The PDK used here is ASAP7 with modified .lib files: the timing, capacitance and power values were changed, while the .lef, .gds and wire RC files are unchanged. All results below are for the modified .lib, and differ from what the original PDK gives.

==> config.mk <==
export PLATFORM = asap7
export DESIGN_NAME = fg_prog_sequencer
export DESIGN_NICKNAME = d
export VERILOG_FILES = /design/src/rtl/fg_prog_pkg.sv /design/src/rtl/fg_prog_timer.sv /design/src/rtl/fg_prog_sequencer.sv
export SDC_FILE = /design/constraint.sdc
export NUM_CORES = 1
export LEC_CHECK = 0
export ABC_AREA = 1
export BUFFER_PORTS_ARGS = -buffer_cell BUFx2_ASAP7_75t_R
export CAP_MARGIN = 20
export CELL_PAD_IN_SITES_DETAIL_PLACEMENT = 1
export CELL_PAD_IN_SITES_GLOBAL_PLACEMENT = 2
export CORE_MARGIN = 0.75
export CORE_UTILIZATION = 41
export CORNER = TC
export CTS_BUF_LIST = BUFx8_ASAP7_75t_R
export DETAILED_ROUTE_END_ITERATION = 12
export HOLD_SLACK_MARGIN = 12.0
export PLACE_DENSITY = 0.95
export SETUP_SLACK_MARGIN = 40.0
export SLEW_MARGIN = 20
export SYNTH_ARGS = -nofsm -noshare
export SYNTH_HDL_FRONTEND = slang
export SYNTH_HIERARCHICAL = 1
export SYNTH_MINIMUM_KEEP_SIZE = 0
export SYNTH_SLANG_ARGS = --single-unit
export TC_NLDM_LIB_FILES = /design/modified/asap7sc7p5t_AO_RVT_TT_nldm_211120.lib /design/modified/asap7sc7p5t_INVBUF_RVT_TT_nldm_220122.lib /design/modified/asap7sc7p5t_OA_RVT_TT_nldm_211120.lib /design/modified/asap7sc7p5t_SIMPLE_RVT_TT_nldm_211120.lib /design/modified/asap7sc7p5t_SEQ_RVT_TT_nldm_220123.lib
==> constraint.sdc <==
# times in ps, capacitances in fF
create_clock -name clk -period 1370 [get_ports clk]
set_input_delay 68.5 -clock clk [delete_from_list [all_inputs] [get_ports clk]]
set_output_delay 68.5 -clock clk [all_outputs]
set_load 3 [all_outputs]
==> src/rtl/fg_prog_pkg.sv <==
`default_nettype none
// ============================================================================
// Module   : fg_prog_pkg
// Purpose  : Shared types and state codes for the floating-gate programming
//            sequencer.
// Revision : 1.0 - initial release
// ============================================================================
package fg_prog_pkg;

    typedef enum logic [1:0] {
        OP_PROG  = 2'b00,
        OP_ERASE = 2'b01,
        OP_READ  = 2'b10,
        OP_RSVD  = 2'b11
    } op_e;

    typedef enum logic [1:0] {
        ST_OK      = 2'b00,
        ST_LIMIT   = 2'b01,
        ST_TIMEOUT = 2'b10,
        ST_ABORT   = 2'b11
    } status_e;

    localparam logic [2:0] IDLE   = 3'd0;
    localparam logic [2:0] SETUP  = 3'd1;
    localparam logic [2:0] MEAS   = 3'd2;
    localparam logic [2:0] PULSE  = 3'd3;
    localparam logic [2:0] SETTLE = 3'd4;
    localparam logic [2:0] RESP   = 3'd5;

    function automatic int max3(input int a, input int b, input int c);
        int m;
        m = (a > b) ? a : b;
        return (m > c) ? m : c;
    endfunction

endpackage
`default_nettype wire

==> src/rtl/fg_prog_timer.sv <==
`default_nettype none
// ============================================================================
// Module   : fg_prog_timer
// Purpose  : Loadable down-counter with zero flag, shared by the settle,
//            pulse-width and measurement-timeout intervals.
// Revision : 1.0 - initial release
// ============================================================================
module fg_prog_timer #(
    parameter int WIDTH = 7
) (
    input  logic             clk,
    input  logic             rst,
    input  logic             i_load,
    input  logic [WIDTH-1:0] i_load_val,
    output logic             o_zero
);

    logic [WIDTH-1:0] r_cnt;

    always_ff @(posedge clk or posedge rst) begin
        if (rst) begin
            r_cnt <= '0;
        end else if (i_load) begin
            r_cnt <= i_load_val;
        end else if (r_cnt != '0) begin
            r_cnt <= r_cnt - 1'b1;
        end
    end

    assign o_zero = (r_cnt == '0);

endmodule
`default_nettype wire

==> src/rtl/fg_prog_sequencer.sv <==
`default_nettype none
// ============================================================================
// Module   : fg_prog_sequencer
// Purpose  : Measure/pulse/settle programming loop for one FPAA switch element.
//            Optional macro PROG_STATS_EN adds the rsp_pulses output.
// Revision : 1.0 - initial release
// ============================================================================
module fg_prog_sequencer
    import fg_prog_pkg::*;
#(
    parameter int ISL_W        = 2,
    parameter int ROW_W        = 4,
    parameter int COL_W        = 5,
    parameter int PCNT_W       = 8,
    parameter int MAX_PULSES   = 200,
    parameter int PULSE_CYC    = 16,
    parameter int SETTLE_CYC   = 4,
    parameter int MEAS_TIMEOUT = 64
) (
    input  logic             clk,
    input  logic             rst,
    input  logic             cmd_valid,
    output logic             cmd_ready,
    input  logic [1:0]       cmd_op,
    input  logic [ISL_W-1:0] cmd_island,
    input  logic [ROW_W-1:0] cmd_row,
    input  logic [COL_W-1:0] cmd_col,
    input  logic             cmd_abort,
    output logic             rsp_valid,
    input  logic             rsp_ready,
    output logic [1:0]       rsp_status,
    output logic             rsp_hit,
    output logic [ISL_W-1:0] island_sel,
    output logic [ROW_W-1:0] row_sel,
    output logic [COL_W-1:0] col_sel,
    output logic             mux_en,
    output logic             vinj_en,
    output logic             vtun_en,
    output logic             meas_start,
    input  logic             meas_done,
    input  logic             meas_hit
`ifdef PROG_STATS_EN
    ,
    output logic [PCNT_W-1:0] rsp_pulses
`endif
);

    localparam int c_tmr_w = $clog2(max3(SETTLE_CYC, PULSE_CYC, MEAS_TIMEOUT) + 1);
    localparam logic [c_tmr_w-1:0] c_ld_settle = c_tmr_w'(SETTLE_CYC - 1);
    localparam logic [c_tmr_w-1:0] c_ld_pulse  = c_tmr_w'(PULSE_CYC - 1);
    localparam logic [c_tmr_w-1:0] c_ld_meas   = c_tmr_w'(MEAS_TIMEOUT - 1);
    localparam logic [PCNT_W-1:0]  c_pcnt_max  = PCNT_W'(MAX_PULSES);

    logic [2:0]         r_state, w_nxt;
    op_e                r_op;
    status_e            r_status, w_status;
    logic [PCNT_W-1:0]  r_pcnt;
    logic               r_hit, r_meas_start;
    logic [ISL_W-1:0]   r_isl;
    logic [ROW_W-1:0]   r_row;
    logic [COL_W-1:0]   r_col;
    logic               w_accept, w_active, w_is_read;
    logic               w_tmr_zero, w_tmr_load;
    logic [c_tmr_w-1:0] w_tmr_val;

    assign w_accept  = cmd_valid && (r_state == IDLE);
    assign w_active  = (r_state == SETUP) || (r_state == MEAS) ||
                       (r_state == PULSE) || (r_state == SETTLE);
    assign w_is_read = (r_op == OP_READ) || (r_op == OP_RSVD);

    always_comb begin
        w_nxt    = r_state;
        w_status = r_status;
        case (r_state)
            IDLE:   if (cmd_valid) w_nxt = SETUP;
            SETUP:  if (w_tmr_zero) w_nxt = MEAS;
            MEAS: begin
                // A completion on the last timeout cycle takes priority.
                if (meas_done) begin
                    if (meas_hit || w_is_read) begin
                        w_nxt    = RESP;
                        w_status = ST_OK;
                    end else if (r_pcnt == c_pcnt_max) begin
                        w_nxt    = RESP;
                        w_status = ST_LIMIT;
                    end else begin
                        w_nxt = PULSE;
                    end
                end else if (w_tmr_zero) begin
                    w_nxt    = RESP;
                    w_status = ST_TIMEOUT;
                end
            end
            PULSE:  if (w_tmr_zero) w_nxt = SETTLE;
            SETTLE: if (w_tmr_zero) w_nxt = MEAS;
            RESP:   if (rsp_ready) w_nxt = IDLE;
            default: w_nxt = IDLE;
        endcase
        if (cmd_abort && w_active) begin
            w_nxt    = RESP;
            w_status = ST_ABORT;
        end
    end

    // Every state change reloads the shared timer with the interval of the
    // state being entered.
    always_comb begin
        w_tmr_load = (w_nxt != r_state);
        case (w_nxt)
            SETUP, SETTLE: w_tmr_val = c_ld_settle;
            MEAS:          w_tmr_val = c_ld_meas;
            PULSE:         w_tmr_val = c_ld_pulse;
            default:       w_tmr_val = '0;
        endcase
    end

    fg_prog_timer #(
        .WIDTH(c_tmr_w)
    ) u_timer (
        .clk        (clk),
        .rst        (rst),
        .i_load     (w_tmr_load),
        .i_load_val (w_tmr_val),
        .o_zero     (w_tmr_zero)
    );

    always_ff @(posedge clk or posedge rst) begin
        if (rst) begin
            r_state      <= IDLE;
            r_op         <= OP_PROG;
            r_status     <= ST_OK;
            r_pcnt       <= '0;
            r_hit        <= 1'b0;
            r_meas_start <= 1'b0;
            r_isl        <= '0;
            r_row        <= '0;
            r_col        <= '0;
        end else begin
            r_state      <= w_nxt;
            r_status     <= w_status;
            r_meas_start <= (w_nxt == MEAS) && (r_state != MEAS);
            if (w_accept) begin
                r_op   <= op_e'(cmd_op);
                r_isl  <= cmd_island;
                r_row  <= cmd_row;
                r_col  <= cmd_col;
                r_pcnt <= '0;
                r_hit  <= 1'b0;
            end else if ((r_state == MEAS) && (w_nxt == PULSE) && (r_pcnt != '1)) begin
                r_pcnt <= r_pcnt + 1'b1;
            end
            if ((r_state == MEAS) && meas_done) begin
                r_hit <= meas_hit;
            end
        end
    end

    // Pulse enables decode straight from state so an asynchronous reset
    // removes them without waiting for a clock.
    assign cmd_ready  = (r_state == IDLE);
    assign mux_en     = (r_state != IDLE);
    assign rsp_valid  = (r_state == RESP);
    assign vinj_en    = (r_state == PULSE) && (r_op == OP_PROG);
    assign vtun_en    = (r_state == PULSE) && (r_op == OP_ERASE);
    assign meas_start = r_meas_start;
    assign rsp_status = r_status;
    assign rsp_hit    = r_hit;
    assign island_sel = r_isl;
    assign row_sel    = r_row;
    assign col_sel    = r_col;

`ifdef PROG_STATS_EN
    assign rsp_pulses = r_pcnt;
`endif

endmodule
`default_nettype wire

==> asap7_excerpts/config.mk <==
# From asap7/config.mk (excerpt)
# The design's config.mk overrides what is set with ?=.
export DONT_USE_CELLS          = *x1p*_ASAP7* *xp*_ASAP7*
export DONT_USE_CELLS          += SDF* ICG*
export MIN_ROUTING_LAYER       ?= M2
export MIN_CLK_ROUTING_LAYER   ?= M4
export MAX_ROUTING_LAYER       ?= M7
==> asap7_excerpts/tech.lef <==
# From asap7/lef/asap7_tech_1x_201209.lef (excerpt)
LAYER M1
  TYPE ROUTING ;
  DIRECTION VERTICAL ;
  PITCH 0.036 ;
  WIDTH 0.018 ;
END M1
LAYER M2
  TYPE ROUTING ;
  DIRECTION HORIZONTAL ;
  WIDTH 0.018 ;
  PITCH 0.045 0.036 ;
END M2
LAYER M3
  TYPE ROUTING ;
  DIRECTION VERTICAL ;
  PITCH 0.036 ;
  WIDTH 0.018 ;
END M3
LAYER M4
  TYPE ROUTING ;
  DIRECTION HORIZONTAL ;
  PITCH 0.048 ;
  WIDTH 0.024 ;
END M4
LAYER M5
  TYPE ROUTING ;
  DIRECTION VERTICAL ;
  PITCH 0.048 ;
  WIDTH 0.024 ;
END M5
LAYER M6
  TYPE ROUTING ;
  DIRECTION HORIZONTAL ;
  PITCH 0.064 ;
  WIDTH 0.032 ;
END M6
LAYER M7
  TYPE ROUTING ;
  DIRECTION VERTICAL ;
  PITCH 0.064 ;
  WIDTH 0.032 ;
  TYPE ROUTING ;
  DIRECTION VERTICAL ;
END M7
# From asap7/lef/asap7sc7p5t_28_R_1x_220121a.lef (excerpt)
SITE asap7sc7p5t
  CLASS CORE ;
  SIZE 0.054 BY 0.270 ;
END asap7sc7p5t
==> asap7_excerpts/setRC.tcl <==
# From asap7/setRC.tcl (excerpt)
# kohm/um and fF/um, for estimates until the routed wires are extracted.
set_layer_rc -layer M2 -resistance 4.62311E-02 -capacitance 1.84542E-01
set_layer_rc -layer M3 -resistance 3.63251E-02 -capacitance 1.53955E-01
set_layer_rc -layer M4 -resistance 2.03083E-02 -capacitance 1.89434E-01
set_layer_rc -layer M5 -resistance 1.93005E-02 -capacitance 1.71593E-01
set_layer_rc -layer M6 -resistance 1.18619E-02 -capacitance 1.76146E-01
set_layer_rc -layer M7 -resistance 1.25311E-02 -capacitance 1.47030E-01
set_wire_rc -signal -resistance 3.23151E-02 -capacitance 1.73323E-01
set_wire_rc -clock -resistance 5.13971E-02 -capacitance 1.44549E-01
==> asap7_excerpts/modified/cells.lib <==
/* Modified .lib (not the original ASAP7 values) */
/* An excerpt, not the whole library; the values are the modified ones that the flow read. Cells:
   for some kinds of gate, the type with the most total area after synthesis of run 1. Some cells of
   the worst setup path after layout of run 1 are included. Delay tables are given for some arcs of
   that path, cut to the rows and columns near its slews and loads. Where several tables fit an
   arc's edges, the slowest sets its delay; tables that set no delay on this path are left out.
   Further tables are examples, with their first few index points only. All files have the units and
   conditions of the first. Other cells, attributes and tables are omitted. */
/* /design/modified/asap7sc7p5t_AO_RVT_TT_nldm_211120.lib (modified) */
library (asap7sc7p5t_AO_RVT_TT_nldm_211120) {
  delay_model : table_lookup;
  capacitive_load_unit (1,ff);
  leakage_power_unit : "1pW";
  time_unit : "1ps";
  voltage_unit : "1V";
  nom_voltage : 0.7;
  lu_table_template (delay_template_7x7_x1) {
    variable_1 : input_net_transition;
    variable_2 : total_output_net_capacitance;
  }
  power_lut_template (power_template_7x7_x1) {
    variable_1 : input_transition_time;
    variable_2 : total_output_net_capacitance;
  }
  cell (AOI21x1_ASAP7_75t_R) {
    area : 0.11664;
    leakage_power () {
      value : 158.699;
    }
    pin (Y) {
      direction : output;
      function : "(!A1 * !B) + (!A2 * !B)";
      max_capacitance : 23.04;
      timing () {
        related_pin : "B";
        timing_sense : negative_unate;
        timing_type : combinational;
        when : "(A1 * !A2)";
        cell_fall (delay_template_7x7_x1) {
          index_1 ("10, 20");
          index_2 ("1.44, 2.88");
          values ( \
            "10.3129, 14.0788", \
            "13.4532, 17.4891" \
          );
        }
      }
      internal_power () {
        related_pin : "B";
        when : "(!A1 * !A2)";
        rise_power (power_template_7x7_x1) {
          index_1 ("5, 10");
          index_2 ("0.36, 0.72");
          values ( \
            "0.311998, 0.316853", \
            "0.304932, 0.31097" \
          );
        }
      }
    }
    pin (A1) {
      direction : input;
      capacitance : 1.00127;
      rise_capacitance : 0.988947;
      fall_capacitance : 1.00127;
    }
    pin (A2) {
      direction : input;
      capacitance : 0.86696;
      rise_capacitance : 0.86696;
      fall_capacitance : 0.866219;
    }
    pin (B) {
      direction : input;
      capacitance : 1.02093;
      rise_capacitance : 1.02093;
      fall_capacitance : 1.01916;
    }
  }
}
/* /design/modified/asap7sc7p5t_INVBUF_RVT_TT_nldm_220122.lib (modified) */
library (asap7sc7p5t_INVBUF_RVT_TT_nldm_211120) {
  lu_table_template (delay_template_7x7_x1) {
    variable_1 : input_net_transition;
    variable_2 : total_output_net_capacitance;
  }
  cell (BUFx12f_ASAP7_75t_R) {
    area : 0.26244;
    leakage_power () {
      value : 1047.74;
    }
    pin (Y) {
      direction : output;
      function : "A";
      max_capacitance : 368.64;
      timing () {
        related_pin : "A";
        timing_sense : positive_unate;
        timing_type : combinational;
        cell_rise (delay_template_7x7_x1) {
          index_1 ("5, 10, 20");
          index_2 ("5.76, 11.52, 23.04");
          values ( \
            "21.1088, 24.7075, 30.9579", \
            "23.5758, 27.1703, 33.4274", \
            "28.0697, 31.647, 37.9085" \
          );
        }
      }
    }
    pin (A) {
      direction : input;
      capacitance : 2.13202;
      rise_capacitance : 2.13202;
      fall_capacitance : 2.13068;
    }
  }
  cell (INVx11_ASAP7_75t_R) {
    area : 0.18954;
    pin (Y) {
      direction : output;
      function : "!A";
      max_capacitance : 368.64;
      timing () {
        related_pin : "A";
        timing_sense : negative_unate;
        timing_type : combinational;
        cell_rise (delay_template_7x7_x1) {
          index_1 ("40, 80, 160");
          index_2 ("5.76, 11.52");
          values ( \
            "16.9989, 22.2759", \
            "22.5197, 29.931", \
            "30.2328, 40.1303" \
          );
        }
      }
    }
    pin (A) {
      direction : input;
      capacitance : 6.7128;
      rise_capacitance : 6.7128;
      fall_capacitance : 6.70519;
    }
  }
  cell (INVx1_ASAP7_75t_R) {
    area : 0.04374;
    leakage_power () {
      value : 80.3193;
    }
    pin (Y) {
      direction : output;
      function : "!A";
      max_capacitance : 46.08;
    }
    pin (A) {
      direction : input;
      capacitance : 0.657124;
      rise_capacitance : 0.657124;
      fall_capacitance : 0.656826;
    }
  }
}
/* /design/modified/asap7sc7p5t_OA_RVT_TT_nldm_211120.lib (modified) */
library (asap7sc7p5t_OA_RVT_TT_nldm_211120) {
  lu_table_template (delay_template_7x7_x1) {
    variable_1 : input_net_transition;
    variable_2 : total_output_net_capacitance;
  }
  cell (OA21x2_ASAP7_75t_R) {
    area : 0.10206;
    pin (Y) {
      direction : output;
      function : "(A1 * B) + (A2 * B)";
      max_capacitance : 92.16;
      timing () {
        related_pin : "B";
        timing_sense : positive_unate;
        timing_type : combinational;
        when : "(A1 * !A2)";
        cell_rise (delay_template_7x7_x1) {
          index_1 ("40, 80");
          index_2 ("1.44, 2.88, 5.76");
          values ( \
            "29.2952, 33.0099, 39.4472", \
            "35.3927, 39.2085, 45.718" \
          );
        }
      }
    }
    pin (A1) {
      direction : input;
      capacitance : 0.748823;
      rise_capacitance : 0.738646;
      fall_capacitance : 0.748823;
    }
    pin (A2) {
      direction : input;
      capacitance : 0.789603;
      rise_capacitance : 0.788297;
      fall_capacitance : 0.789603;
    }
    pin (B) {
      direction : input;
      capacitance : 0.773083;
      rise_capacitance : 0.773083;
      fall_capacitance : 0.7629;
    }
  }
  cell (OAI21x1_ASAP7_75t_R) {
    area : 0.11664;
    leakage_power () {
      value : 145.688;
    }
    pin (Y) {
      direction : output;
      function : "(!A1 * !A2) + (!B)";
      max_capacitance : 46.08;
    }
    pin (A1) {
      direction : input;
      capacitance : 1.50174;
      rise_capacitance : 1.50174;
      fall_capacitance : 1.48102;
    }
    pin (A2) {
      direction : input;
      capacitance : 1.28587;
      rise_capacitance : 1.28587;
      fall_capacitance : 1.28577;
    }
    pin (B) {
      direction : input;
      capacitance : 1.68843;
      rise_capacitance : 1.68554;
      fall_capacitance : 1.68843;
    }
  }
}
/* /design/modified/asap7sc7p5t_SIMPLE_RVT_TT_nldm_211120.lib (modified) */
library (asap7sc7p5t_SIMPLE_RVT_TT_nldm_211120) {
  lu_table_template (delay_template_7x7_x1) {
    variable_1 : input_net_transition;
    variable_2 : total_output_net_capacitance;
  }
  power_lut_template (power_template_7x7_x1) {
    variable_1 : input_transition_time;
    variable_2 : total_output_net_capacitance;
  }
  cell (AND2x4_ASAP7_75t_R) {
    area : 0.1458;
    pin (Y) {
      direction : output;
      function : "(A * B)";
      max_capacitance : 184.32;
      timing () {
        related_pin : "B";
        timing_sense : positive_unate;
        timing_type : combinational;
        cell_rise (delay_template_7x7_x1) {
          index_1 ("40, 80, 160");
          index_2 ("2.88, 5.76, 11.52");
          values ( \
            "22.9008, 25.8658, 31.0345", \
            "28.1678, 31.1621, 36.2621", \
            "35.021, 38.1783, 43.393" \
          );
        }
      }
    }
    pin (A) {
      direction : input;
      capacitance : 1.16601;
      rise_capacitance : 1.16601;
      fall_capacitance : 1.14016;
    }
    pin (B) {
      direction : input;
      capacitance : 1.12452;
      rise_capacitance : 1.12341;
      fall_capacitance : 1.12452;
    }
  }
  cell (AND3x1_ASAP7_75t_R) {
    area : 0.08748;
    leakage_power () {
      value : 209.581;
    }
    pin (Y) {
      direction : output;
      function : "(A * B * C)";
      max_capacitance : 46.08;
      internal_power () {
        related_pin : "C";
        rise_power (power_template_7x7_x1) {
          index_1 ("5, 10, 20");
          index_2 ("0.72, 1.44");
          values ( \
            "0.112495, 0.117402", \
            "0.108796, 0.113478", \
            "0.103342, 0.107591" \
          );
        }
      }
    }
    pin (A) {
      direction : input;
      capacitance : 0.672321;
      rise_capacitance : 0.671576;
      fall_capacitance : 0.672321;
    }
    pin (B) {
      direction : input;
      capacitance : 0.630437;
      rise_capacitance : 0.630437;
      fall_capacitance : 0.616855;
    }
    pin (C) {
      direction : input;
      capacitance : 0.629611;
      rise_capacitance : 0.629611;
      fall_capacitance : 0.614776;
    }
  }
  cell (NAND2x1_ASAP7_75t_R) {
    area : 0.08748;
    leakage_power () {
      value : 131.379;
    }
    pin (Y) {
      direction : output;
      function : "(!A) + (!B)";
      max_capacitance : 46.08;
      timing () {
        related_pin : "B";
        timing_sense : negative_unate;
        timing_type : combinational;
        cell_fall (delay_template_7x7_x1) {
          index_1 ("20, 40, 80");
          index_2 ("0.72, 1.44, 2.88");
          values ( \
            "11.3395, 14.5508, 19.6977", \
            "14.3231, 18.7581, 25.7155", \
            "17.739, 23.7406, 33.3226" \
          );
        }
      }
    }
    pin (A) {
      direction : input;
      capacitance : 1.28724;
      rise_capacitance : 1.28724;
      fall_capacitance : 1.24016;
    }
    pin (B) {
      direction : input;
      capacitance : 1.28743;
      rise_capacitance : 1.2855;
      fall_capacitance : 1.28743;
    }
  }
  cell (NOR2x1_ASAP7_75t_R) {
    area : 0.08748;
    leakage_power () {
      value : 93.5516;
    }
    pin (Y) {
      direction : output;
      function : "(!A * !B)";
      max_capacitance : 46.08;
      timing () {
        related_pin : "B";
        timing_sense : negative_unate;
        timing_type : combinational;
        cell_fall (delay_template_7x7_x1) {
          index_1 ("40, 80");
          index_2 ("0.72, 1.44, 2.88, 5.76");
          values ( \
            "15.5839, 19.9659, 26.7284, 37.1217", \
            "20.5922, 26.4797, 35.8065, 49.6767" \
          );
        }
      }
    }
    pin (A) {
      direction : input;
      capacitance : 1.0314;
      rise_capacitance : 0.992655;
      fall_capacitance : 1.0314;
    }
    pin (B) {
      direction : input;
      capacitance : 1.0477;
      rise_capacitance : 1.0477;
      fall_capacitance : 1.04515;
    }
  }
  cell (OR3x1_ASAP7_75t_R) {
    area : 0.08748;
    leakage_power () {
      value : 105.702;
    }
    pin (Y) {
      direction : output;
      function : "(A) + (B) + (C)";
      max_capacitance : 46.08;
      timing () {
        related_pin : "A";
        timing_sense : positive_unate;
        timing_type : combinational;
        cell_rise (delay_template_7x7_x1) {
          index_1 ("5, 10, 20");
          index_2 ("0.72, 1.44, 2.88");
          values ( \
            "12.1073, 14.8921, 20.1844", \
            "13.6322, 16.4118, 21.7124", \
            "16.2484, 19.0347, 24.3412" \
          );
        }
      }
    }
    pin (A) {
      direction : input;
      capacitance : 0.763047;
      rise_capacitance : 0.763047;
      fall_capacitance : 0.760341;
    }
    pin (B) {
      direction : input;
      capacitance : 0.71345;
      rise_capacitance : 0.698848;
      fall_capacitance : 0.71345;
    }
    pin (C) {
      direction : input;
      capacitance : 0.713819;
      rise_capacitance : 0.697855;
      fall_capacitance : 0.713819;
    }
  }
  cell (TIEHIx1_ASAP7_75t_R) {
    area : 0.04374;
    leakage_power () {
      value : 1.35909;
    }
    pin (H) {
      direction : output;
      function : "1";
    }
  }
  cell (XOR2x2_ASAP7_75t_R) {
    area : 0.16038;
    leakage_power () {
      value : 246.474;
    }
    pin (Y) {
      direction : output;
      function : "(A * !B) + (!A * B)";
      max_capacitance : 92.16;
      timing () {
        related_pin : "A";
        timing_sense : positive_unate;
        timing_type : combinational;
        when : "!B";
        cell_rise (delay_template_7x7_x1) {
          index_1 ("5, 10, 20");
          index_2 ("1.44, 2.88, 5.76");
          values ( \
            "27.5488, 32.221, 40.2283", \
            "28.9915, 33.6604, 41.6676", \
            "31.6665, 36.3137, 44.2929" \
          );
        }
      }
    }
    pin (A) {
      direction : input;
      capacitance : 1.25234;
      rise_capacitance : 1.14124;
      fall_capacitance : 1.25234;
    }
    pin (B) {
      direction : input;
      capacitance : 1.32196;
      rise_capacitance : 1.32196;
      fall_capacitance : 1.3115;
    }
  }
}
/* /design/modified/asap7sc7p5t_SEQ_RVT_TT_nldm_220123.lib (modified) */
library (asap7sc7p5t_SEQ_RVT_TT_nldm_220123) {
  lu_table_template (delay_template_7x7) {
    variable_1 : input_net_transition;
    variable_2 : total_output_net_capacitance;
  }
  power_lut_template (passive_power_template_7x1) {
    variable_1 : input_transition_time;
  }
  cell (DFFASRHQNx1_ASAP7_75t_R) {
    area : 0.37908;
    leakage_power () {
      value : 629.05;
    }
    pin (QN) {
      direction : output;
      function : "IQN";
      max_capacitance : 46.08;
      timing () {
        related_pin : "CLK";
        timing_sense : non_unate;
        timing_type : rising_edge;
        cell_rise (delay_template_7x7) {
          index_1 ("10, 20");
          index_2 ("2.88, 5.76");
          values ( \
            "89.4187, 108.323", \
            "93.9258, 112.824" \
          );
        }
      }
    }
    pin (CLK) {
      direction : input;
      capacitance : 0.50456;
      rise_capacitance : 0.50456;
      fall_capacitance : 0.502595;
      internal_power () {
        when : "(!D * !RESETN * !SETN * !QN)";
        rise_power (passive_power_template_7x1) {
          index_1 ("5, 10, 20");
          values ( \
            "0.307066, 0.303724, 0.298112" \
          );
        }
      }
    }
    pin (D) {
      direction : input;
      capacitance : 0.61223;
      rise_capacitance : 0.61223;
      fall_capacitance : 0.609043;
    }
    pin (RESETN) {
      direction : input;
      capacitance : 0.806371;
      rise_capacitance : 0.806371;
      fall_capacitance : 0.803683;
    }
    pin (SETN) {
      direction : input;
      capacitance : 1.1766;
      rise_capacitance : 1.17419;
      fall_capacitance : 1.1766;
    }
    ff (IQN,IQNN) {
      clear : "!SETN";
      clocked_on : "CLK";
      next_state : "!D";
      preset : "!RESETN";
    }
  }
}
Results with the modified .lib:
; Word level (Yosys, flattened, before mapping)
; Index checks and enable logic that the tools add are counted.
[op_classes]
reduce_logical = 26
mux = 23
n_addsub = 2
eq_ne = 17
[op_table]
columns = op, count
row1 = $mux 3, 9
row2 = $pmux 6 s3, 1
row3 = $mux 8, 2
row4 = $pmux 3 s5, 1
row5 = $mux 7, 2
row6 = $eq 3x2->1 const B, 4
row7 = $mux 2, 6
row8 = $eq 3x3->1 const B, 3
row9 = $add 8x1->8 const B, 1
row10 = $eq 8x8->1 const B, 1
row11 = $logic_and 1x1->1, 8
row12 = $ne 8x8->1 const B, 1
row13 = $reduce_bool 2->1, 4
row14 = $logic_not 7->1, 1
row15 = $reduce_bool 7->1, 1
row16 = $sub 7x1->7 const B, 1
row17 = $eq 3x1->1 const B, 2
row18 = $reduce_bool 3->1, 2
row19 = $logic_or 1x1->1, 5
row20 = $eq 2x2->1 const B, 2
row21 = $ne 4x1->1 const B, 1
row22 = $reduce_or 2->1, 2
row23 = $logic_not 3->1, 1
row24 = $ne 3x2->1 const B, 1
row25 = 5 further kinds, 6
[word_totals]
inputBits = 20
register_bits = 35
word_cells = 78
output_inout_bits = 20

; Depth between registers and ports, before layout
; Gate-level depths: netlist of run 1.
[depth]
word_depth = 12
ltp_mapped = 16
mapped_depth_nobuf = 15

; Modules after synthesis
; The synthesis of run 1 kept the hierarchy.
[modules_own_cells]
columns = mod, cells_each, area_each_um2, n_inst, seq_area_each_um2
row1 = fg_prog_sequencer, 193, 25.063, 1, 10.614
row2 = fg_prog_timer, 47, 7.057, 1, 2.654

; Worst setup path before layout of run 1
; Ideal clock, no wire load.
[synth_timing]
kind = register to register
start = register u_timer.r_cnt[0]
end = register u_timer.r_cnt[1]
t_required_ps = 1342.0
t_arrival_ps = 428.9
setup_time_ps = 28.0
path_buffers = 1
stages_incl_launch_ff = 17
path_slack_ps = 913.2
period_less_slack_ps = 456.8
cell_sequence = DFFASRHQNx1 > AND2x4 > AND4x1 > INVx1 > NAND2x1 > AND2x2 > INVx2 > OAI21x1 > NOR2x1 > INVx2 > NAND2x1 > AO21x1 > BUFx12f > INVx11 > OA21x2 > AOI21x1 > NOR2x2
[synth_via]
elab_cells_between_ends = 19
classes_between = add/sub: 1 / eq/ne: 5 / mux: 9 / reduce/logical: 4
[synth_lines]
columns = element, line
row1 = from (decl), fg_prog_timer.sv:18  ; logic [WIDTH-1:0] r_cnt;
row2 = from (signal assigned), fg_prog_timer.sv:24  ; r_cnt <= i_load_val;
row3 = from (signal assigned), fg_prog_timer.sv:26  ; r_cnt <= r_cnt - 1'b1;
row4 = $logic_not 7->1 (*), fg_prog_timer.sv:30  ; assign o_zero = (r_cnt == '0);
row5 = net w_tmr_zero, fg_prog_sequencer.sv:63  ; logic w_tmr_zero, w_tmr_load;
row6 = $mux 3, fg_prog_sequencer.sv:89  ; end else if (w_tmr_zero) begin
row7 = $mux 3, fg_prog_sequencer.sv:79  ; if (meas_done) begin
row8 = $pmux 3 s5 (*), fg_prog_sequencer.sv:74  ; case (r_state)
row9 = $mux 3 (*), fg_prog_sequencer.sv:99  ; if (cmd_abort && w_active) begin
row10 = net w_nxt[2], fg_prog_sequencer.sv:54  ; logic [2:0] r_state, w_nxt;
row11 = $ne 3x3->1 (*), fg_prog_sequencer.sv:108  ; w_tmr_load = (w_nxt != r_state);
row12 = net w_tmr_load, fg_prog_sequencer.sv:63
row13 = $mux 7 or $reduce_bool 2->1 (tied branches), --
; The timed path passes the listed nets; every way through them passes the cells marked *. The select of a mux whose other input is x is not followed.
; A chain may end at the register's enable or synchronous reset.

; Worst setup path after layout of run 1
; Ends and elaborated chain as after synthesis.

; Cells and area after synthesis of run 1, for the excerpt's cell types
[synth_cells_by_type]
columns = lib_cell, count, total_area_um2
row1 = DFFASRHQNx1, 35, 13.268
row2 = AND3x1, 28, 2.449
row3 = AOI21x1, 18, 2.100
row4 = INVx1, 38, 1.662
row5 = NOR2x1, 13, 1.137
row6 = XOR2x2, 7, 1.123
row7 = OAI21x1, 6, 0.700
row8 = NAND2x1, 7, 0.612
row9 = AND2x4, 4, 0.583
row10 = BUFx12f, 2, 0.525
row11 = OA21x2, 3, 0.306
row12 = INVx11, 1, 0.190
row13 = OR3x1, 2, 0.175
row14 = TIEHIx1, 2, 0.087
row15 = other types (17), 74, 7.203
row16 = all cells, 240, 32.120

; Cell delays on the worst setup path of the routed design of run 1
; Loads are pin plus wire capacitance. Wire resistance can move a delay away from a plain table lookup.
[layout_path_start]
kind = register to register
launch_clock_arrival_ps = 65.9
[layout_path_arcs]
columns = lib_cell, pins, edge_in_out, input_wire_delay_ps, in_slew_ps, load_fF, cell_delay_ps
row1 = DFFASRHQNx1, CLK to QN, rise to rise, 0.0, 19.5, 4.08, 101.4
row2 = AND2x4, B to Y, rise to rise, 0.4, 68.2, 7.10, 30.5
row3 = AND4x1, A to Y, rise to rise, 0.7, 18.4, 3.55, 35.2
row4 = INVx1, A to Y, rise to fall, 0.4, 32.5, 4.79, 35.0
row5 = NAND2x1, B to Y, fall to rise, 0.5, 48.5, 0.75, 21.5
row6 = AND2x2, A to Y, rise to rise, 0.1, 22.9, 2.72, 21.8
row7 = INVx2, A to Y, rise to fall, 0.1, 14.2, 1.62, 10.5
row8 = OAI21x1, A1 to Y, fall to rise, 0.2, 11.2, 3.88, 24.3
row9 = NOR2x1, B to Y, rise to fall, 0.8, 42.9, 2.70, 26.4
row10 = INVx2, A to Y, fall to rise, 0.1, 28.9, 2.09, 17.9
row11 = NAND2x1, B to Y, rise to fall, 0.1, 20.5, 0.57, 10.7
row12 = AO21x1, A2 to Y, fall to fall, 0.0, 14.3, 14.26, 67.2
row13 = INVx11, A to Y, fall to rise, 0.9, 106.7, 10.46, 31.3
row14 = OA21x2, B to Y, rise to rise, 0.6, 40.1, 1.16, 28.5
row15 = AOI21x1, B to Y, rise to fall, 0.1, 11.4, 2.24, 12.8
row16 = NOR2x2, B to Y, fall to rise, 0.2, 43.2, 0.88, 14.6
[layout_path_end]
t_arrival_ps = 561.0
t_required_ps = 1415.1
path_slack_ps = 854.2

Results with the modified .lib:
==> results.yml, run 1 <==
sta:
  slew_violations: 0
  holdWs_ps: 13.5
  min_period_over_period_pct: 37.7
  timing.fmax_mhz: 1940
  tns_ps: 0
  setup_viol: 0
  fin_crit_ps: 516
  rsz0062_at_grt: "no"
  skew_ps: 2.86
  hold_viol: 0
  relSlewSlack_pct: 57.1
  max_slew.worst_pin.slew_ps: 137
  postLayoutSetupSlackWorst_ps: 854
finish:
  ff_latch_area_um2: 13.3
  fin_util_pct: 50.5
  multiInputGateArea_um2: 15.2
  diodes: 0
  fill_cells: 558
  final_cells: 376
  design_area_um2: 38.4
  area_delta_synth_final_pct: 19.6
  layout.nets: 331
  layout-drive-gt1-share_pct: 33.7
clock_tree:
  cts_hold_buf: 0
  ctsResizeCount: 0
  numCtsBuffers: 5
  cts_tree: "done"
  cts_setup_buffers: 0
  clockBufferDepth: 2
  clk_latency_ps: 67
  cts_max_level: 2
  clock-sinks: 35
  ctsRootBufferMaster: "BUFx8"
  clk_pin_slew_worst_paths_ps: 20
global_route:
  grtUsagem2_pct: 15.0
  grt_max_degree: 29
  grt_pass1_wl_um: 984
  grt_util_all_layers_pct: 6.99
  grt_util_m3_pct: 14.0
  use_m4_pct: 2.27
  grt-busiest-layer: "M2"
  grt_overflow: 0
  grt_pass1_vias: 2268
logic_synthesis:
  ys.flop_type: "DFFASRHQNx1"
  ys_seq_elements: 35
  syn_area_per_cell_um2: 0.134
  synth_common_cells: "INVx1 (38), DFFASRHQNx1 (35), AND3x1 (28)"
  synth_top_area_share_pct: 41.3
  synthTopCellsByArea: "DFFASRHQNx1 (41%), AND3x1 (7.6%), AOI21x1 (6.5%), AND2x2 (5.2%), INVx1 (5.2%)"
  ys_types: 31
  synth_top_cell_by_area: "DFFASRHQNx1"
  syn_area_um2: 32.1
  postSynthCellCount: 240
  synth.most_common_cell: "INVx1"
  ys_seq_area_share_pct: 41.3
  yosysWarnings: 33
  synthArstFlopShare_pct: 100
routing:
  drt_iter0_markers: 36
  drt-total-wl_um: 582
  viasPerCell: 5.90
  vias: 2220
  drtPass1Iterations: 3
  antenna_left: 0
  wl_m3_um: 294
  wl_per_cell_um: 1.55
  wl_m2_um: 217
  post-route-drc-count: 0
  m4_wirelength_um: 41
critical_path:
  max_stage_delay_ps: 101
  crit_arrival_ps: 561
  reg2reg_depth: 15
  path_cells: "AND2x4 > AND4x1 > INVx1 > NAND2x1 > AND2x2 > INVx2 > OAI21x1 > NOR2x1 > INVx2 > NAND2x1 > AO21x1 > INVx11 > OA21x2 > AOI21x1 > NOR2x2"
  crit_required_ps: 1415
  critical_path_class: "reg2reg"
  startpoint_type: "register"
  end_kind: "register"
  cpMaxStageDelayCell: "DFFASRHQNx1"
  crit_fanout: 8
floorplanning:
  start_util_pct: 42.2
  die_y_um: 10.4
  fp.coreArea_um2: 76.0
  std_cell_rows: 32
  die_width_um: 10.4
  dieArea_um2: 107
  io_pins: 40
power_and_ir_drop:
  power_mw: 0.210
  power_leakage_nw: 44.9
  ir_worst_vdd_mv: 1.30
  powerDensity_nw_per_um2: 5460
placement:
  dpl_worst_slack_ps: 852
  dpl.cell_count: 368
  placed_cell_area_um2: 37.1
  dp_hpwl_um: 453
  place_congestion: 0.558
  port_buffers: 39
job:
  maxCapViolCount: 0
hold_path:
  hold_path.class: "in2async"
outcome:
  status: "finished, final reports clean"
[power by group]
| group | switching (mW) | internal (mW) |
|---|---|---|
| clock | 0.0106 | 0.0165 |
| sequential | 0.00924 | 0.0478 |
| combinational | 0.0683 | 0.0573 |
| total | 0.0881 | 0.122 |
[state kept, by name, indices dropped and copies added, names as in the netlist]
signal         flops
rsp_hit            1
r_state            3
r_op               2
r_pcnt             8
u_timer/r_cnt      7
row_sel            4
col_sel            5
rsp_status         2
island_sel         2
meas_start         1
[critical path: cells and delay by family (launching register included)]
family / cells / cell delay (ps)
simple gates: 7 / 161
buf+inv: 4 / 95
flops: 1 / 101
compound gates: 4 / 133
[cell usage in the layout, fill, tap and decap left out, types with 6 or more instances in the layout]
cell type    count
INVx2            6
BUFx2           39
BUFx8            7
AO21x1          18
TIEHIx1         35
NOR2x1          13
AND3x1          28
DFFASRHQNx1     35
INVx1           39
NAND2x1          7
XOR2x2           7
AOI21x1         18
AND2x2          19
AO21x2           7
OAI21x1          6
[area by class of cell]
type / count / area share (%)
repair buffers: 40 / 7.63
inverters: 46 / 5.92
well taps: 64 / 4.86
multi-input cells: 147 / 39.6
clock inverters: 1 / 0.114
clock buffers: 7 / 3.19
flip-flops and latches: 35 / 34.5
tie cells: 36 / 4.10
[worst paths after layout]
kind                                               from                            to  slack, ps
min reg2reg                         rsp_hit$_DFFE_PP0P_           rsp_hit$_DFFE_PP0P_         87
min in group clk                              cmd_op[1]           r_op[1]$_DFFE_PP0P_         21
max                        u_timer/r_cnt[0]$_DFFE_PP0P_  u_timer/r_cnt[1]$_DFFE_PP0P_        854
max reg2reg                u_timer/r_cnt[0]$_DFFE_PP0P_  u_timer/r_cnt[1]$_DFFE_PP0P_        854
max in group asynchronous                           rst     rsp_status[0]$_DFFE_PP0P_       1286
min                                                 rst  u_timer/r_cnt[3]$_DFFE_PP0P_         14
[kinds of logic after synthesis]
logic type / count (synthesis) / share of synthesized area, %
buffers and inverters: 55 / 10.9
XOR/XNOR: 7 / 3.50
flip-flops: 35 / 41.3
AND/OR/NAND/NOR: 84 / 24.8
other: 3 / 0.409
AO/OA/AOI/OAI: 56 / 19.1
[routing by layer]
layer	part of all wire, %	vias to the layer above
M1	-	868
M2	37	1214
M3	51	101
M4	7.0	37
M5	4.8	0
M6	0	0
M7	0	-
Power figures use the tool's default switching activity.
==> inputs of run 2 (changes only) <==
- CORE_UTILIZATION: 41 -> 38
- PLACE_DENSITY: 0.95 -> 0.9
- clock period: 1370 -> 510 ps (I/O delays scaled with it)
Results with the modified .lib:
==> run 2 against run 1 <==
Compared with the run above: clock skew up 1.1 ps; critical path depth unchanged; highest routed layer unchanged; critical path type unchanged; sequential cell count unchanged; hold slack better by 3.5 ps; total power rose to 2.8 times the previous value; clock power up 150%.
==> results.yml, run 2 (synthesized netlist as in run 1, its figures left out) <==
critical_path:
  crit_fanout: 8
  startpoint_type: "register"
  crit_required_ps: 558
  cp.depth: 15
  max_stage_delay_ps: 87
  cp_common_cell: "INVx2"
  cpMaxStageDelayCell: "DFFASRHQNx1"
  path_cells: "AND2x2 > AND4x1 > INVx2 > NAND2x1 > AND2x2 > INVx2 > OAI21x1 > NOR2x1 > INVx2 > NAND2x1 > AO21x2 > INVx11 > OA21x2 > AOI21x1 > NOR2x2"
  end_kind: "register"
  r2r_start: "u_timer/r_cnt[3]$_DFFE_PP0P_"
  path_delay_family: "simple AND/OR/NAND/NOR gates"
  reg2reg_setup_slack_ps: 59
  reg2reg_depth: 15
  cp.buffers_inverters: 4
  critical_path_class: "reg2reg"
  r2r-end: "u_timer/r_cnt[1]$_DFFE_PP0P_"
  crit_arrival_ps: 498
finish:
  area_delta_synth_final_pct: 28.8
  diodes: 0
  largest_register: "r_pcnt"
  layout-drive-gt1-share_pct: 42.0
  design_area_um2: 41.4
  largest_reg_flops: 8
  multiInputGateArea_um2: 15.2
  layout_common_cells: "BUFx2 (71), INVx1 (37), DFFASRHQNx1 (35), TIEHIx1 (35), AND3x1 (28)"
  fill_cells: 611
  final_common_cell: "BUFx2"
  final_cells: 418
  fin_util_pct: 50.6
  layout.nets: 371
  ff_latch_area_um2: 13.3
routing:
  drtPass1Iterations: 3
  vias: 2400
  wl_per_cell_um: 1.56
  viasPerCell: 5.74
  antenna_left: 0
  post-route-drc-count: 0
  drt-total-wl_um: 651
  drt_iter0_markers: 55
hold_path:
  holdPathStages: 3
  min_from: "cmd_valid"
  hold_path.class: "in2reg"
  holdPathEnd: "col_sel[1]$_DFFE_PP0P_"
sta:
  skew_ps: 3.96
  hold_viol: 0
  holdWs_ps: 17.1
  timing.fmax_mhz: 2220
  max_slew.worst_pin.slew_ps: 133
  fin_crit_ps: 451
  slew_violations: 0
  relSlewSlack_pct: 58.5
  postLayoutSetupSlackWorst_ps: 59.3
  setup_viol: 0
  tns_ps: 0
  rsz0062_at_grt: "no"
  min_period_over_period_pct: 88.4
clock_tree:
  cts_tree: "done"
  clock-sinks: 35
  clk_pin_slew_worst_paths_ps: 22
  ctsRootBufferMaster: "BUFx8"
  numCtsBuffers: 5
  cts_max_level: 2
  clk_latency_ps: 68
  clockBufferDepth: 2
placement:
  dpl.cell_count: 372
  dpl_worst_slack_ps: 5.40
  place_congestion: 0.576
  dp_hpwl_um: 475
  port_buffers: 39
  placed_cell_area_um2: 37.4
power_and_ir_drop:
  powerDensity_nw_per_um2: 14000
  ir_worst_vdd_mv: 3.62
  power_leakage_nw: 49.0
  power_mw: 0.581
floorplanning:
  std_cell_rows: 33
  die_width_um: 10.7
  die_y_um: 10.7
  start_util_pct: 39.3
  fp.coreArea_um2: 81.8
  io_pins: 40
  dieArea_um2: 114
global_route:
  grt_util_all_layers_pct: 7.52
  grt_overflow: 0
  grt_pass1_wl_um: 1080
  grt_util_m3_pct: 16.0
  use_m4_pct: 1.95
  grt_pass1_vias: 2365
  grt_max_degree: 19
  grtUsagem2_pct: 16.1
  grt-busiest-layer: "M2"
outcome:
  status: "finished, final reports clean"
job:
  maxCapViolCount: 0
run 2: power by group:
| group | internal, mW | switching, mW |
|---|---|---|
| Sequential | 0.128 | 0.0234 |
| Clock | 0.0341 | 0.0326 |
| Combinational | 0.170 | 0.193 |
| Total | 0.332 | 0.249 |
run 2: tightest hold or removal path, cell delays in order:
cell and delay [ps]:
BUFx2 41, AND3x1 22, AO21x1 17
run 2: final cells by class:
class	instances	area share (%)
Sequential cell	35	32.1
Multi-Input combinational cell	147	36.8
Inverter	46	5.53
Clock buffer	5	2.11
Timing Repair Buffer	80	14.4
Clock inverter	3	0.564
Tie cell	36	3.81
Tap cell	66	4.65
run 2: worst max path at each step:
| stage | startpoint | to | slack, ps |
|---|---|---|---|
| floorplan | u_timer/r_cnt[0]$_DFFE_PP0P_ | u_timer/r_cnt[1]$_DFFE_PP0P_ | 53 |
| global placement | u_timer/r_cnt[1]$_DFFE_PP0P_ | u_timer/r_cnt[1]$_DFFE_PP0P_ | 12 |
| detailed placement | u_timer/r_cnt[2]$_DFFE_PP0P_ | u_timer/r_cnt[1]$_DFFE_PP0P_ | 5 |
| CTS | u_timer/r_cnt[2]$_DFFE_PP0P_ | u_timer/r_cnt[1]$_DFFE_PP0P_ | 50 |
| global route | u_timer/r_cnt[2]$_DFFE_PP0P_ | u_timer/r_cnt[1]$_DFFE_PP0P_ | 43 |
| finish | u_timer/r_cnt[3]$_DFFE_PP0P_ | u_timer/r_cnt[1]$_DFFE_PP0P_ | 59 |
run 2: routing by layer:
layer | wire [µm] | vias to the layer above
M1 | - | 948
M2 | 255 | 1326
M3 | 340 | 90
M4 | 31 | 36
M5 | 23 | 0
M6 | 0 | 0
M7 | 0 | -
run 2: repair_timing:
| item | CTS | global route |
|---|---|---|
| setup buffers | 1 | 5 |
| pin swaps | 0 | 1 |
| endpoints found under the setup margin | 7 | 6 |
| resized for setup | 2 | 0 |
| hold buffers | 32 | 0 |
| endpoints found under the hold margin | 31 | 0 |
==> inputs of run 3 (changes only) <==
- BUFFER_PORTS_ARGS: -buffer_cell BUFx2_ASAP7_75t_R -> -buffer_cell BUFx4_ASAP7_75t_R
Results with the modified .lib:
==> run 3 against run 2 <==
Compared with the run above: combinational power increased by 4%; sequential power barely moved; hold slack got worse by 2.0 ps; clock skew decreased by 0.96 ps; clock power rose by 1%; largest cell class unchanged; total power up 2.8%; critical path type unchanged; worst setup slack lost 4.4 ps; critical path depth stayed put.
==> results.yml, run 3 (synthesized netlist as in run 1, its figures left out) <==
hold_path:
  holdPathStages: 3
  hold_path.class: "in2reg"
  min_from: "cmd_op[1]"
  holdPathEnd: "r_op[1]$_DFFE_PP0P_"
floorplanning:
  die_y_um: 10.7
  fp.coreArea_um2: 81.8
  die_width_um: 10.7
  io_pins: 40
  start_util_pct: 39.3
  std_cell_rows: 33
  dieArea_um2: 114
finish:
  area_delta_synth_final_pct: 29.4
  layout-drive-gt1-share_pct: 39.5
  layout.nets: 357
  ff_latch_area_um2: 13.3
  largest_register: "r_pcnt"
  multiInputGateArea_um2: 15.2
  fin_util_pct: 50.8
  largest_reg_flops: 8
  fill_cells: 579
  final_common_cell: "BUFx4"
  diodes: 0
  layout_common_cells: "BUFx4 (39), INVx1 (37), DFFASRHQNx1 (35), TIEHIx1 (35), AND3x1 (28)"
job:
  maxCapViolCount: 0
clock_tree:
  clockBufferDepth: 2
  cts_tree: "done"
  numCtsBuffers: 5
  ctsRootBufferMaster: "BUFx8"
  cts_max_level: 2
  clock-sinks: 35
  clk_pin_slew_worst_paths_ps: 21
  clk_latency_ps: 67
sta:
  rsz0062_at_grt: "no"
  min_period_over_period_pct: 89.2
  setup_viol: 0
  max_slew.worst_pin.slew_ps: 133
  tns_ps: 0
  relSlewSlack_pct: 58.3
  skew_ps: 3.00
  slew_violations: 0
  hold_viol: 0
  postLayoutSetupSlackWorst_ps: 55.0
  timing.fmax_mhz: 2200
  fin_crit_ps: 455
placement:
  port_buffers: 39
  dpl_worst_slack_ps: 0.622
  place_congestion: 0.567
  dp_hpwl_um: 466
critical_path:
  startpoint_type: "register"
  r2r_start: "u_timer/r_cnt[1]$_DFFE_PP0P_"
  crit_required_ps: 573
  crit_fanout: 7
  end_kind: "register"
  reg2reg_depth: 15
  crit_arrival_ps: 518
  critical_path_class: "reg2reg"
  r2r-end: "u_timer/r_cnt[0]$_DFFE_PP0P_"
  reg2reg_setup_slack_ps: 55
routing:
  wl_per_cell_um: 1.60
  viasPerCell: 5.79
  drt-total-wl_um: 644
  vias: 2334
  drtPass1Iterations: 2
  drt_iter0_markers: 31
  post-route-drc-count: 0
  antenna_left: 0
power_and_ir_drop:
  ir_worst_vdd_mv: 3.15
  powerDensity_nw_per_um2: 14400
  power_leakage_nw: 51.0
global_route:
  grt_overflow: 0
  grt_pass1_wl_um: 1070
  grt_util_all_layers_pct: 7.42
  grt_max_degree: 29
  grt_pass1_vias: 2368
outcome:
  status: "finished, final reports clean"
==> run 3: worst max-delay path, cell delays in order, from the launching register on <==
cell         delay (ps)
DFFASRHQNx1          94
AND2x4               27
AND4x1               37
INVx2                25
NAND2x1              18
AND2x2               22
INVx2                10
OAI21x1              23
NOR2x1               26
INVx2                18
NAND2x1              11
AO21x2               46
BUFx6f               40
AND2x2               19
AOI21x1              17
NOR2x2               14
==> run 3: per-layer routing <==
layer | vias to the layer above | global-route usage, % | wire length (µm)
M7 | - | 0 | 0
M6 | 0 | 0 | 0
M5 | 0 | 3.19 | 30
M4 | 37 | 2.09 | 34
M3 | 100 | 15.6 | 336
M2 | 1278 | 15.3 | 243
M1 | 919 | - | -
==> run 3: area by class of cell <==
cell class | instances | area share, %
tie | 36 | 3.79
timing repair buffer | 66 | 14.8
tap | 66 | 4.63
clock buffer | 6 | 2.53
sequential | 35 | 31.9
clock inverter | 1 | 0.140
inverter | 46 | 5.51
multi-input combinational | 147 | 36.7
==> run 3: timing repair <==
action | 4_1_cts | 5_1_grt
resized for setup | 2 | 0
pin swaps | 0 | 1
hold endpoints to repair | 21 | 0
hold buffers | 17 | 0
setup buffers | 0 | 7
endpoints found under the setup margin | 7 | 6
==> run 3: worst max-delay path by stage <==
stage                                       startpoint                      endpoint  cells past startpoint
after floorplan           u_timer/r_cnt[0]$_DFFE_PP0P_  u_timer/r_cnt[1]$_DFFE_PP0P_                     16
after global placement    u_timer/r_cnt[1]$_DFFE_PP0P_  u_timer/r_cnt[1]$_DFFE_PP0P_                     15
after detailed placement  u_timer/r_cnt[2]$_DFFE_PP0P_  u_timer/r_cnt[1]$_DFFE_PP0P_                     15
after CTS                 u_timer/r_cnt[2]$_DFFE_PP0P_  u_timer/r_cnt[1]$_DFFE_PP0P_                     15
after global routing      u_timer/r_cnt[1]$_DFFE_PP0P_  u_timer/r_cnt[0]$_DFFE_PP0P_                     15
final                     u_timer/r_cnt[1]$_DFFE_PP0P_  u_timer/r_cnt[0]$_DFFE_PP0P_                     15
==> run 3: report_power, final <==
group	switching, mW	internal [mW]
registers	0.0230	0.129
clock network	0.0293	0.0382
logic	0.192	0.187
==> run 3: through the flow <==
stage	instance area, µm²	power (mW)	hold slack, ps	std cells
after floorplan	33.6	0.472	14.9	273
after global placement	38.5	0.507	56.1	372
after detailed placement	38.5	0.509	56.4	372
after CTS	40.9	0.579	14.6	396
after global routing	41.6	0.620	14.5	403
final	41.6	0.598	15.1	403
